==> src/rtl/des128_pkg.sv <==
// Shared constants, FSM state type and per-round shift table for the
// 128-bit expanded DES decryption key schedule.
package des128_pkg;

   localparam int unsigned HALF_W      = 56;
   localparam int unsigned ROUNDS      = 16;
   localparam int unsigned TOTAL_SHIFT = 28;
   localparam int unsigned ROUND_W     = 5;

   typedef enum logic {
      ST_IDLE = 1'b0,
      ST_EMIT = 1'b1
   } state_t;

   // Encryption left-shift amount for round 1..16; the decrypt side undoes it.
   function automatic logic [1:0] sh_amt(input logic [ROUND_W-1:0] round);
      case (round)
         5'd1, 5'd2, 5'd9, 5'd16: sh_amt = 2'd1;
         default:                 sh_amt = 2'd2;
      endcase
   endfunction

endpackage

==> src/rtl/des128_rotr_sel.sv <==
// Rotate a key half right by one or two bit positions.
module des128_rotr_sel #(
   parameter int unsigned HALF_W = 56
) (
   input  logic [HALF_W-1:0] din,
   input  logic              by2,
   output logic [HALF_W-1:0] dout
);

   always_comb begin
      if (by2) begin
         dout = {din[1:0], din[HALF_W-1:2]};
      end else begin
         dout = {din[0], din[HALF_W-1:1]};
      end
   end

endmodule

==> src/rtl/des128_dec_key_sched.sv <==
// Decryption round-key sequencer: emits C/D halves for rounds 16 down to 1
// by right-rotating the fully shifted load value one round at a time.
module des128_dec_key_sched
   import des128_pkg::*;
#(
   parameter int unsigned P_HALF_W      = HALF_W,
   parameter int unsigned P_ROUNDS      = ROUNDS,
   parameter int unsigned P_TOTAL_SHIFT = TOTAL_SHIFT
) (
   input  logic                clk,
   input  logic                rst,
   input  logic                load_valid,
   output logic                load_ready,
   input  logic [P_HALF_W-1:0] c_in,
   input  logic [P_HALF_W-1:0] d_in,
   output logic                key_valid,
   input  logic                key_ready,
   output logic [P_HALF_W-1:0] key_c,
   output logic [P_HALF_W-1:0] key_d,
   output logic [ROUND_W-1:0]  key_round,
   output logic                key_last
);

   state_t               state_q;
   state_t               state_d;
   logic [P_HALF_W-1:0]  c_q;
   logic [P_HALF_W-1:0]  d_q;
   logic [ROUND_W-1:0]   round_q;
   logic [P_HALF_W-1:0]  c_rot;
   logic [P_HALF_W-1:0]  d_rot;
   logic [P_HALF_W-1:0]  c_load;
   logic [P_HALF_W-1:0]  d_load;
   logic                 load_fire;
   logic                 key_fire;
   logic                 round_one;
   logic                 rot_by2;

   // Round-16 key is the total left rotation, which is fixed wiring.
   assign c_load = {c_in[P_HALF_W-P_TOTAL_SHIFT-1:0], c_in[P_HALF_W-1:P_HALF_W-P_TOTAL_SHIFT]};
   assign d_load = {d_in[P_HALF_W-P_TOTAL_SHIFT-1:0], d_in[P_HALF_W-1:P_HALF_W-P_TOTAL_SHIFT]};

   assign load_ready = (state_q == ST_IDLE) && !rst;
   assign key_valid  = (state_q == ST_EMIT);
   assign round_one  = (round_q == ROUND_W'(1));
   assign key_last   = key_valid && round_one;
   assign load_fire  = load_valid && load_ready;
   assign key_fire   = key_valid && key_ready;
   assign rot_by2    = (sh_amt(round_q) == 2'd2);

   assign key_c     = c_q;
   assign key_d     = d_q;
   assign key_round = round_q;

   des128_rotr_sel #(.HALF_W(P_HALF_W)) u_rot_c (
      .din  (c_q),
      .by2  (rot_by2),
      .dout (c_rot)
   );

   des128_rotr_sel #(.HALF_W(P_HALF_W)) u_rot_d (
      .din  (d_q),
      .by2  (rot_by2),
      .dout (d_rot)
   );

   always_comb begin
      state_d = state_q;
      case (state_q)
         ST_IDLE: if (load_fire)             state_d = ST_EMIT;
         ST_EMIT: if (key_fire && round_one) state_d = ST_IDLE;
         default:                            state_d = ST_IDLE;
      endcase
   end

   always_ff @(posedge clk) begin
      if (rst) begin
         state_q <= ST_IDLE;
      end else begin
         state_q <= state_d;
      end
   end

   // Halves and round hold after the round-1 handshake so IDLE shows the last key.
   always_ff @(posedge clk) begin
      if (rst) begin
         c_q     <= '0;
         d_q     <= '0;
         round_q <= '0;
      end else if (load_fire) begin
         c_q     <= c_load;
         d_q     <= d_load;
         round_q <= ROUND_W'(P_ROUNDS);
      end else if (key_fire && !round_one) begin
         c_q     <= c_rot;
         d_q     <= d_rot;
         round_q <= round_q - ROUND_W'(1);
      end
   end

endmodule
==> config.mk <==
export PLATFORM = asap7
export DESIGN_NAME = des128_dec_key_sched
export DESIGN_NICKNAME = d
export VERILOG_FILES = /design/src/rtl/des128_pkg.sv /design/src/rtl/des128_rotr_sel.sv /design/src/rtl/des128_dec_key_sched.sv
export SDC_FILE = /design/constraint.sdc
export NUM_CORES = 1
export LEC_CHECK = 0
export BUFFER_PORTS_ARGS = -buffer_cell BUFx3_ASAP7_75t_R
export CAP_MARGIN = 20
export CELL_PAD_IN_SITES_DETAIL_PLACEMENT = 1
export CELL_PAD_IN_SITES_GLOBAL_PLACEMENT = 1
export CORE_MARGIN = 1.5
export CORE_UTILIZATION = 43
export CORNER = BC
export DETAILED_ROUTE_END_ITERATION = 16
export PLACE_DENSITY_LB_ADDON = 0.1
export REMOVE_ABC_BUFFERS = 1
export SLEW_MARGIN = 20
export SYNTH_ARGS = -nofsm -noshare
export SYNTH_HDL_FRONTEND = slang
export SYNTH_SLANG_ARGS = --single-unit
==> constraint.sdc <==
# times in ps, capacitances in fF
create_clock -name clk -period 240 [get_ports clk]
set_input_delay 12 -clock clk [delete_from_list [all_inputs] [get_ports clk]]
set_output_delay 12 -clock clk [all_outputs]
set_load 0.5 [all_outputs]
* Word-level counts from Yosys, hierarchy flattened
Index checks and enable logic that the tools add are counted.
** Cells by class
- Add/subtract/negate cells :: 1
- Equality and inequality tests :: 5
- Multiplexer cells :: 12
- Bitwise logic cells :: 1
- Reduce and logical (&&, ||, !) cells :: 11
** Operator list (number)
- $mux W56 :: 6
- $mux W5 :: 2
- $logic_and A1 B1 Y1 :: 6
- $eq A5 B1 Y1 const B :: 1
- $eq A5 B2 Y1 const B :: 1
- $eq A5 B4 Y1 const B :: 1
- $eq A5 B5 Y1 const B :: 1
- $sub A5 B1 Y5 const B :: 1
- $reduce_or A4 Y1 :: 1
- $eq A2 B2 Y1 const B :: 1
- $logic_not A1 Y1 :: 2
- $mux W1 :: 2
- $mux W2 :: 1
- $pmux W1 S2 :: 1
- $reduce_bool A2 Y1 :: 1
- $reduce_or A2 Y1 :: 1
- $not A1 Y1 :: 1
** Word-level totals
- Bits in registers :: 118
- Input bits :: 116
- Output and inout port bits :: 120
- Logic and storage cells :: 35

* Logic depth before layout (Yosys ltp)
Gate-level depths: netlist of run 1.
- Word-level depth :: 7
- Mapped depth :: 8
- Depth with buffers taken out :: 5

* Cells and area by module
From an unflattened synthesis of run 1, not the netlist that was laid out.
** Unflattened totals
- Cells, all modules :: 1058
- Area, all modules :: 119.716 um^2
** By module, submodules not included
- des128_dec_key_sched :: times used 1, cells an instance 808, area each 94.872 um^2, sequential area each 34.409 um^2
- des128_rotr_sel :: times used 2, cells an instance 125, area each 12.422 um^2, sequential area each 0.000 um^2

* Least setup slack after synthesis of run 1
No wires, ideal clock.
- Kind :: flip-flop to flip-flop
- Start point :: register round_q[0], in the netlist key_round[0]
- End point :: register round_q[0], in the netlist key_round[0]
- Library setup time :: 15.2 ps
- Arrival time :: 184.1 ps
- Data required time :: 224.8 ps
- Setup slack :: 40.6 ps
- Stages on the path, launching flop included :: 8
- Buffers on the path :: 3
- Period minus slack after synthesis :: 199.4 ps
- Cell sequence :: DFFHQNx1 -> INVx3 -> AND5x2 -> OR2x2 -> BUFx3 -> BUFx6f -> BUFx3 -> OA211x2
** Between the ends
- Word-level cells in the longest chain between the ends :: 3
- Elaborated cells on any way between the ends :: 4
- Those cells by class :: 1 x add/sub; 1 x eq/ne; 2 x reduce/logical
** Ends and longest elaborated chain
- start, declared :: line des128_dec_key_sched.sv:28 : logic [ROUND_W-1:0] round_q;
- start signal, assigned :: line des128_dec_key_sched.sv:92 : round_q <= ROUND_W'(P_ROUNDS);
- start signal, assigned :: line des128_dec_key_sched.sv:96 : round_q <= round_q - ROUND_W'(1);
- branches (longest 3 deep; another with $sub A5 B1 Y5)
Several ways; the timed one is not identified.
A chain may end at the register's enable or synchronous reset.

* Final worst setup path of run 1
- Start point :: register round_q[3], in the netlist key_round[3]
- End point :: register c_q[8], in the netlist key_c[8]
** Between the ends
- Word-level cells in the longest chain between the ends :: 7
- Elaborated cells on any way between the ends :: 13
- Those cells by class :: 5 x eq/ne; 4 x mux; 4 x reduce/logical
** Ends and longest elaborated chain
- $eq A5 B1 Y1 (tied with other cells) :: line des128_pkg.sv:17, des128_dec_key_sched.sv:44
- $reduce_or A4 Y1 :: line des128_pkg.sv:17 : case (round)
- $mux W2 :: line des128_pkg.sv:17
- $eq A2 B2 Y1 :: line des128_dec_key_sched.sv:48 : assign rot_by2 = (sh_amt(round_q) == 2'd2);
- $mux W56 :: line des128_rotr_sel.sv:11 : if (by2) begin
- $mux W56 :: line des128_dec_key_sched.sv:93 : end else if (key_fire && !round_one) begin
- $mux W56 :: line des128_dec_key_sched.sv:89 : end else if (load_fire) begin
- end signal, assigned :: line des128_dec_key_sched.sv:90 : c_q <= c_load;
- end signal, assigned :: line des128_dec_key_sched.sv:94 : c_q <= c_rot;
- end, declared :: line des128_dec_key_sched.sv:26 : logic [P_HALF_W-1:0] c_q;
Several ways; a longest one is shown, not always the timed one. The select of a mux whose other input is x is not followed.

==> flow_metrics.py, run 1 <==
metrics = {
    "sta": {
        "finClkSkew_ps": 4.22,
        "tightest_slew_ps": 248,
        "slew_headroom_pct": 22.5,
        "hold_viol": 0,
        "drv_slew": 0,
        "fin_crit_sh_pct": 99.1,
        "finalSetupViolations": 0,
        "fmax_mhz": 4200,
        "fin_crit_ps": 238,
    },
    "yosys": {
        "synth_warnings": 1,
        "ys_ff_latch": 118,
        "syn_inst": 813,
        "ys_types": 27,
        "syn_avg_cell_area_sq_um": 0.140,
        "ys_seq_area_share_pct": 30.3,
        "synth_area_sq_um": 114,
    },
    "min_path": {
        "min_to": "key_c[9]$_SDFFE_PP0P_",
        "min_from": "c_in[37]",
        "hold_path_class": "in2reg",
        "hold_depth": 6,
    },
    "worst_setup_path": {
        "critPathRequiredTime_ps": 295,
        "worstReg2RegStart": "key_round[3]$_SDFFE_PP0P_",
        "critPathSlowestCell": "DFFHQNx1",
        "critPathKind": "reg2reg",
        "path_max_fanout": 53,
        "cp-start-kind": "flop",
        "path_cells": "NAND2x1 -> OR3x1 -> NAND3x2 -> BUFx6f -> AO221x1 -> AOI221x1 -> BUFx2",
        "worstPathArrival_ps": 293,
        "r2r_slack_ps": 2,
        "cpPeakStageDelay_ps": 50,
        "worstSetupEndpointType": "flop",
        "r2r-end": "key_c[8]$_SDFFE_PP0P_",
        "reg2reg_depth": 7,
    },
    "pwr": {
        "p_comb_share_pct": 38.4,
        "p_leak_nw": 93.3,
        "power_mw": 3.30,
        "p_seq_share_pct": 30.9,
        "swShare_pct": 31.5,
        "ir_drop_mv": 6.45,
        "switchingPower_mw": 1.04,
        "clkPwrFrac_pct": 30.7,
        "power_density_nw_per_um2": 20100,
        "p_int_mw": 2.26,
    },
    "cells_and_area": {
        "area_growth_pct": 44.7,
        "drive_gt1_share_pct": 57.3,
        "multiInputGateArea_sq_um": 65.7,
        "regArea_sq_um": 34.4,
        "final-instance-count-excl-fill": 1474,
        "layout_commonest_cell": "BUFx2",
        "nNetsFinal": 1459,
        "utilization_pct": 63.7,
        "final_cell_mix": "BUFx2, BUFx3, INVx1",
        "nFillCells": 1965,
        "antenna_cells_inserted": 0,
    },
    "clock_tree": {
        "postCtsSetupBuffers": 0,
        "cts_max_level": 4,
        "cts_tree": "done",
        "cts_buffer_depth": 2,
        "clock-root-buffer": "BUFx4",
        "cts_sinks": 118,
        "numCtsBuffers": 17,
        "cts.clk_slew.worst_paths_ps": 13,
        "clkLatencyLatePin_ps": 62,
    },
    "run_status": {
        "run_status": "finished clean",
    },
    "placed_design": {
        "dp_cells": 1098,
        "io_buffers": 235,
        "hpwl_mm": 2.18,
        "place_congestion": 0.530,
    },
    "detailed_routing": {
        "wirelength_m2_mm": 1.38,
        "dr.first_iter.drc_count": 271,
        "m3WireLength_mm": 1.88,
        "drc": 0,
        "wire_per_inst_um": 2.53,
        "viasPerCell": 7.44,
        "vias": 11000,
        "ant_nets": 0,
        "routed-wl-m4_um": 335,
        "drt_wl_total_mm": 3.73,
        "first_pass_iters": 4,
    },
    "floorplan": {
        "die_w_um": 19.3,
        "coreArea_sq_um": 258,
        "std_cell_rows": 59,
        "die_h_um": 19.3,
        "num_io_pins": 236,
        "initial_core_util_pct": 44.0,
        "dieArea_sq_um": 371,
    },
    "job": {
        "cap_violations": 0,
    },
    "global_routing": {
        "grt_pass1_wl_mm": 5.28,
        "grt_pass1_vias": 9913,
        "grt_overflow_total": 0,
        "grtUsageTotal_pct": 10.9,
        "grt_max_degree": 90,
    },
}
-- sequential cells by signal (all words and copies together), names as in the netlist --
signal and flops:
key_c 56, key_d 56, key_valid 1, key_round 5
-- stage by stage --
stage | hold WS [ps] | TNS [ps] | setup WS, ps | instance area, sq um
floorplan | 8.68 | -45706 | -397 | 105
finish | 2.13 | 0 | 2.10 | 164
global placement | 32.1 | 0 | 26.2 | 133
global route | -1.01 | -3.24 | -2.06 | 164
CTS | -32.0 | 0 | 3.53 | 156
detailed placement | 32.4 | 0 | 24.5 | 133
-- cells by family after synthesis --
family	count (synthesis)	synth area share, %
AO/OA/AOI/OAI	345	47.0
XOR/XNOR	2	0.282
buffers and inverters	218	12.1
flip-flops	118	30.3
AND/OR/NAND/NOR	130	10.3
-- cell type report --
class,instances,share of cell area [%]
Inverter,119,3.19
Clock buffer,25,3.32
Tap cell,118,2.09
Timing Repair Buffer,610,30.1
Sequential cell,118,21.0
Clock inverter,7,0.346
Multi-Input combinational cell,477,40.0
-- worst max path at each step --
stage | from | endpoint | slack (ps)
final | key_round[3]$_SDFFE_PP0P_ | key_c[8]$_SDFFE_PP0P_ | 2
after global routing | key_round[2]$_SDFFE_PP0P_ | key_c[8]$_SDFFE_PP0P_ | -2
after CTS | key_round[0]$_SDFFE_PP0P_ | key_c[6]$_SDFFE_PP0P_ | 4
after detailed placement | key_round[0]$_SDFFE_PP0P_ | key_c[10]$_SDFFE_PP0P_ | 24
after global placement | key_round[0]$_SDFFE_PP0P_ | key_c[9]$_SDFFE_PP0P_ | 26
after floorplan | key_round[2]$_SDFFE_PP0P_ | key_c[0]$_SDFFE_PP0P_ | -397
-- layer usage --
layer	GRT usage, %	share of wire, %
M2	24.8	37
M3	21.7	50
M4	3.61	9.0
M5	2.93	3.6
M6	0	0
M7	0	0
-- power groups by stage --
stage	Sequential, mW	Combinational [mW]	Clock, mW
floorplan	1.03	0.876	0
CTS	1.02	1.20	1.01
global placement	1.04	1.08	0
detailed placement	1.04	1.08	0
finish	1.02	1.27	1.01
global route	1.03	1.32	1.04
-- repair_timing --
item | in CTS | in global routing
endpoints found under the setup margin | 0 | 25
gates resized for setup | 0 | 4
hold buffers | 228 | 116
endpoints found under the hold margin | 118 | 42
-- critical path, delay by kind of cell, from the launching register on --
| family | cells | cell delay [ps] |
|---|---|---|
| AOI/OAI and AO/OA | 2 | 51 |
| buffers and inverters | 2 | 41 |
| and+or+nand+nor | 3 | 57 |
| DFF | 1 | 50 |
-- cell usage after synthesis --
| cell type | n | area [sq um] |
|---|---|---|
| DFFHQNx1 | 118 | 34.4 |
| INVx1 | 117 | 5.12 |
| AND2x2 | 116 | 10.1 |
| AO221x1 | 112 | 16.3 |
| AOI221x1 | 112 | 22.9 |
| OAI21x1 | 112 | 13.1 |
| BUFx2 | 69 | 5.03 |
| BUFx3 | 13 | 1.14 |
| BUFx6f | 11 | 1.60 |
| BUFx5 | 6 | 0.700 |
| OA21x2 | 4 | 0.408 |
| NAND2x1 | 3 | 0.262 |
| OR3x1 | 3 | 0.262 |
| AND3x1 | 2 | 0.175 |
| OR2x2 | 2 | 0.175 |
| XNOR2x2 | 2 | 0.321 |
| AND2x4 | 1 | 0.146 |
| AND4x1 | 1 | 0.102 |
| AND5x2 | 1 | 0.292 |
| AO21x1 | 1 | 0.0875 |
| AO31x2 | 1 | 0.233 |
| AOI211x1 | 1 | 0.175 |
| AOI21x1 | 1 | 0.117 |
| INVx2 | 1 | 0.0583 |
| INVx3 | 1 | 0.0729 |
| NAND3x1 | 1 | 0.160 |
| OA211x2 | 1 | 0.117 |
No activity file was read; power rests on OpenSTA's default activity.
==> run 2, diff against run 1 <==
--- a/config.mk
+++ b/config.mk
@@ -12,6 +12,7 @@
 export CORE_MARGIN = 1.5
 export CORE_UTILIZATION = 43
 export CORNER = BC
+export CTS_CLUSTER_SIZE = 40
 export DETAILED_ROUTE_END_ITERATION = 16
 export PLACE_DENSITY_LB_ADDON = 0.1
 export REMOVE_ABC_BUFFERS = 1
==> constraint.sdc (replaced) <==
# times in ps, capacitances in fF
create_clock -name clk -period 240 [get_ports clk]
set_input_delay 24 -clock clk [delete_from_list [all_inputs] [get_ports clk]]
set_output_delay 24 -clock clk [all_outputs]
set_load 0.5 [all_outputs]
==> run 2 against run 1 <==
Net effect:
- utilization decreased by 3.3 points
- maximum frequency decreased by 1.9%
- clock skew is 0.054 ps higher
- highest routed layer unchanged
- critical path type unchanged
- power decreased by 3.5%
- non-clock buffer count down 112
- clock power is essentially flat
- the flow now finishes with violations (negative setup slack)
- largest power group unchanged
==> flow_metrics.py, run 2 (synthesized netlist as in run 1, its figures left out) <==
metrics = {
    "sta": {
        "grt_setup_unrepaired": "no",
        "finClkSkew_ps": 4.27,
        "fin_crit_ps": 242,
        "fmax_mhz": 4130,
        "finalSetupViolations": 19,
        "tightest_slew_ps": 254,
        "hold_viol": 0,
        "slew_headroom_pct": 20.7,
        "drv_slew": 0,
        "setup_ws_ps": -2.42,
        "fin_tns_setup_ps": -30.4,
        "fin_crit_sh_pct": 101,
    },
    "cells_and_area": {
        "layout_commonest_cell": "BUFx3",
        "drive_gt1_share_pct": 53.4,
        "area_growth_pct": 37.2,
        "nNetsFinal": 1347,
        "final_cell_area_sq_um": 156,
        "antenna_cells_inserted": 0,
        "final_cell_mix": "BUFx3, BUFx2, INVx1, DFFHQNx1, AND2x2",
    },
    "global_routing": {
        "grt_overflow_total": 0,
        "grt_pass1_vias": 9935,
        "grtUsageTotal_pct": 11.1,
        "grt_max_degree": 116,
        "grt_pass1_wl_mm": 5.36,
    },
    "clock_tree": {
        "cts_buffer_depth": 2,
        "clkLatencyLatePin_ps": 63,
        "numCtsBuffers": 17,
        "clock-root-buffer": "BUFx4",
        "cts.clk_slew.worst_paths_ps": 12,
        "cts_max_level": 4,
        "cts_resized": 0,
        "cts_tree": "done",
        "cts_sinks": 118,
    },
    "pwr": {
        "ir_drop_mv": 7.20,
        "power_mw": 3.18,
        "power_density_nw_per_um2": 20400,
        "p_leak_nw": 87.5,
    },
    "detailed_routing": {
        "wire_per_inst_um": 2.56,
        "vias": 10300,
        "first_pass_iters": 4,
        "dr.first_iter.drc_count": 320,
        "viasPerCell": 7.59,
        "ant_nets": 0,
        "drt_wl_total_mm": 3.49,
        "drc": 0,
    },
    "worst_setup_path": {
        "cp-start-kind": "flop",
        "critPathKind": "reg2reg",
        "r2r_slack_ps": -2,
        "worstSetupEndpointType": "flop",
        "worstPathArrival_ps": 288,
        "critPathRequiredTime_ps": 286,
        "path_max_fanout": 115,
    },
    "placed_design": {
        "io_buffers": 235,
        "place_congestion": 0.532,
        "hpwl_mm": 2.16,
        "placed_cell_area_sq_um": 133,
    },
    "job": {
        "cap_violations": 0,
    },
    "floorplan": {
        "std_cell_rows": 59,
        "initial_core_util_pct": 44.0,
        "coreArea_sq_um": 258,
        "dieArea_sq_um": 371,
        "die_w_um": 19.3,
        "num_io_pins": 236,
        "die_h_um": 19.3,
    },
    "min_path": {
        "hold_path_class": "in2reg",
    },
    "run_status": {
        "violations": "negative setup slack",
        "run_status": "finished with violations",
    },
}
run 2: changes by cell type in the layout (fill, tap and decap cells not counted), sizes merged:
cell  delta
BUF    -108
INV      -4
run 2: final timing paths:
| kind | start | end | cells after the start |
|---|---|---|---|
| setup reg to reg | key_round[2]$_SDFFE_PP0P_ | key_c[6]$_SDFFE_PP0P_ | 4 |
| hold / removal | load_valid | key_d[47]$_SDFFE_PP0P_ | 4 |
| hold reg to reg | key_d[4]$_SDFFE_PP0P_ | key_d[4]$_SDFFE_PP0P_ | 1 |
| setup / recovery | key_round[2]$_SDFFE_PP0P_ | key_c[6]$_SDFFE_PP0P_ | 4 |
run 2: critical path, cell delays in order, from the launching register on:
cell and delay, ps:
DFFHQNx2 48, BUFx6f 27, AND2x2 48, AO221x1 22
AOI221x1 11
run 2: power by group:
part           internal (mW)  leakage [nW]  total [mW]  switching (mW)
registers              0.896          19.1        1.02           0.123
clock network          0.649          5.43       0.984           0.335
logic                  0.648          63.0        1.18           0.532
run 2: layout make-up:
cell class,instances,area [sq um]
tap,118,3.44
clock buffer,29,5.63
multi-input combinational,477,65.7
inverter,119,5.25
fill,1884,102
sequential,118,34.4
timing repair buffer,498,41.1
clock inverter,3,0.219
run 2: repair_timing:
| item | in CTS | in global routing |
|---|---|---|
| setup buffers | 0 | 0 |
| hold buffers | 228 | 3 |
| hold endpoints to repair | 116 | 3 |
run 2: per-layer routing:
layer	share of wire (%)	wire [um]	global-route usage, %	up-vias
M2	38	1340	25.2	5655
M6	0	0	0	0
M7	0	0	0	-
M3	47	1650	22.0	656
M5	5.1	177	3.45	0
M1	-	-	-	3874
M4	9.3	324	3.74	148
run 2: stage by stage:
stage	setup slack (ps)	utilization, %	cells	hold slack (ps)
CTS	14.2	60.3	1359	-13.5
finish	-2.42	60.4	1362	3.53
detailed placement	23.5	51.6	1099	44.6
floorplan	-397	-	714	20.7
global placement	27.2	51.6	1099	44.1
global route	5.47	60.4	1362	1.83
==> run 3, diff against run 2 <==
--- a/config.mk
+++ b/config.mk
@@ -14,8 +14,9 @@
 export CORNER = BC
 export CTS_CLUSTER_SIZE = 40
 export DETAILED_ROUTE_END_ITERATION = 16
-export PLACE_DENSITY_LB_ADDON = 0.1
+export PLACE_DENSITY = 0.93
 export REMOVE_ABC_BUFFERS = 1
+export SETUP_SLACK_MARGIN = 2.0
 export SLEW_MARGIN = 20
 export SYNTH_ARGS = -nofsm -noshare
 export SYNTH_HDL_FRONTEND = slang
==> run 3 against run 2 <==
Net effect:
- the flow finishes with violations (max-slew violations, negative setup slack)
- critical endpoint is now key_d[55]$_SDFFE_PP0P_
- critical path depth is the same
- clock power is 7% higher
- first-iteration DRC count fell by 18%
- register-to-register slack lost 43 ps
- sequential power is essentially flat
- critical path type unchanged
- sequential cell count unchanged
- clock-buffer cell count decreased by 5
- die area unchanged
==> flow_metrics.py, run 3 (synthesized netlist as in run 1, its figures left out) <==
metrics = {
    "run_status": {
        "run_status": "finished with violations",
        "violations": "max-slew violations, negative setup slack",
    },
    "sta": {
        "tightest_slew_ps": 330,
        "drv_slew": 20,
        "fin_tns_setup_ps": -1773,
        "fin_crit_sh_pct": 119,
        "slew_headroom_pct": -3.24,
        "finClkSkew_ps": 4.23,
        "setup_ws_ps": -45.0,
        "finalSetupViolations": 58,
        "fin_crit_ps": 285,
        "grt_setup_unrepaired": "no",
        "fmax_mhz": 3510,
        "hold_viol": 0,
    },
    "placed_design": {
        "hpwl_mm": 2.25,
        "place_congestion": 0.541,
        "io_buffers": 235,
        "place_ws_ps": 29.3,
        "placed_cell_area_sq_um": 134,
    },
    "clock_tree": {
        "holdBufCountCts": 228,
        "cts_resized": 0,
        "cts_buffer_depth": 2,
        "clkLatencyLatePin_ps": 62,
        "postCtsSetupBuffers": 0,
        "clock-root-buffer": "BUFx4",
        "cts.clk_slew.worst_paths_ps": 13,
        "cts_max_level": 4,
        "numCtsBuffers": 17,
        "cts_tree": "done",
        "cts_sinks": 118,
    },
    "detailed_routing": {
        "viasPerCell": 7.89,
        "m3WireLength_mm": 2.15,
        "first_pass_iters": 4,
        "routed-wl-m4_um": 428,
        "drc": 0,
        "dr.first_iter.drc_count": 262,
        "vias": 10700,
        "wirelength_m2_mm": 1.32,
        "wire_per_inst_um": 2.98,
        "top_layer_used": "M5",
        "ant_nets": 0,
        "drt_wl_total_mm": 4.06,
    },
    "pwr": {
        "p_leak_nw": 89.2,
        "switchingPower_mw": 1.05,
        "ir_drop_mv": 7.26,
        "clkPwrFrac_pct": 31.9,
        "swShare_pct": 31.9,
        "p_comb_share_pct": 37.0,
        "p_int_mw": 2.25,
        "p_seq_share_pct": 31.1,
        "power_density_nw_per_um2": 21100,
    },
    "cells_and_area": {
        "drive_gt1_share_pct": 53.3,
        "area_growth_pct": 38.1,
        "nFillCells": 1838,
        "final_cell_area_sq_um": 157,
        "antenna_cells_inserted": 0,
        "multiInputGateArea_sq_um": 65.7,
        "regArea_sq_um": 34.4,
        "layout_commonest_cell": "BUFx3",
        "nNetsFinal": 1346,
        "final_cell_mix": "BUFx3, BUFx2, INVx1, DFFHQNx1, AND2x2",
    },
    "worst_setup_path": {
        "critPathSlowestCell": "AND2x2",
        "path_max_fanout": 115,
        "critPathKind": "reg2reg",
        "reg2reg_depth": 4,
        "worstPathArrival_ps": 333,
        "path_cells": "BUFx6f -> AND2x2 -> AO221x1 -> AOI221x1",
        "worstSetupEndpointType": "flop",
        "cpPeakStageDelay_ps": 58,
        "critPathRequiredTime_ps": 288,
        "cp-start-kind": "flop",
    },
    "floorplan": {
        "std_cell_rows": 59,
        "dieArea_sq_um": 371,
        "num_io_pins": 236,
        "die_w_um": 19.3,
        "die_h_um": 19.3,
        "initial_core_util_pct": 44.0,
        "coreArea_sq_um": 258,
    },
    "global_routing": {
        "grtUsageTotal_pct": 12.8,
        "grt_pass1_vias": 10500,
        "grt_pass1_wl_mm": 6.03,
        "grt_max_degree": 116,
        "grt_overflow_total": 0,
    },
    "min_path": {
        "hold_depth": 5,
        "hold_path_class": "in2reg",
    },
    "job": {
        "cap_violations": 0,
    },
}
==> run 3: layout make-up <==
class | instances | share of cell area, %
clock inverters | 7 | 0.344
inverters | 119 | 3.35
repair buffers | 497 | 26.6
flip-flops and latches | 118 | 22.0
well taps | 118 | 2.19
clock buffers | 24 | 3.64
multi-input cells | 477 | 41.9
==> run 3: worst paths after layout <==
kind	start	end	slack, ps
setup / recovery	key_round[2]$_SDFFE_PP0P_	key_d[55]$_SDFFE_PP0P_	-45
hold / removal	d_in[53]	key_d[25]$_SDFFE_PP0P_	4
setup reg to reg	key_round[2]$_SDFFE_PP0P_	key_d[55]$_SDFFE_PP0P_	-45
hold reg to reg	key_d[29]$_SDFFE_PP0P_	key_d[29]$_SDFFE_PP0P_	48
==> run 3: power by group through the flow <==
| stage | clock network, mW | logic (mW) | registers, mW |
|---|---|---|---|
| 2_1_floorplan | 0 | 0.876 | 1.03 |
| 3_3_place_gp | 0 | 1.08 | 1.04 |
| 3_5_place_dp | 0 | 1.09 | 1.04 |
| 4_1_cts | 1.05 | 1.18 | 1.02 |
| 5_1_grt | 1.08 | 1.25 | 1.03 |
| 6_report | 1.05 | 1.22 | 1.03 |
==> run 3: metrics by stage <==
step	total power [mW]	util, %	cells	hold WS [ps]
floorplan	1.90	-	714	20.7
global placement	2.12	51.9	1101	43.9
detailed placement	2.13	51.9	1101	44.2
CTS	3.24	60.8	1360	2.37
global route	3.36	60.8	1360	0.734
finish	3.30	60.8	1360	4.08
==> run 3: layer usage <==
layer,GRT usage (%),up-vias
M7,0,-
M6,0,0
M5,2.96,0
M4,4.46,161
M3,28.7,841
M2,25.6,5857
M1,-,3871
==> run 3: worst max-delay path, delay by kind of cell, from the launching register on <==
family	cells	cell delay [ps]
simple gates	1	58
compound gates	2	37
flops	1	47
buf+inv	1	25
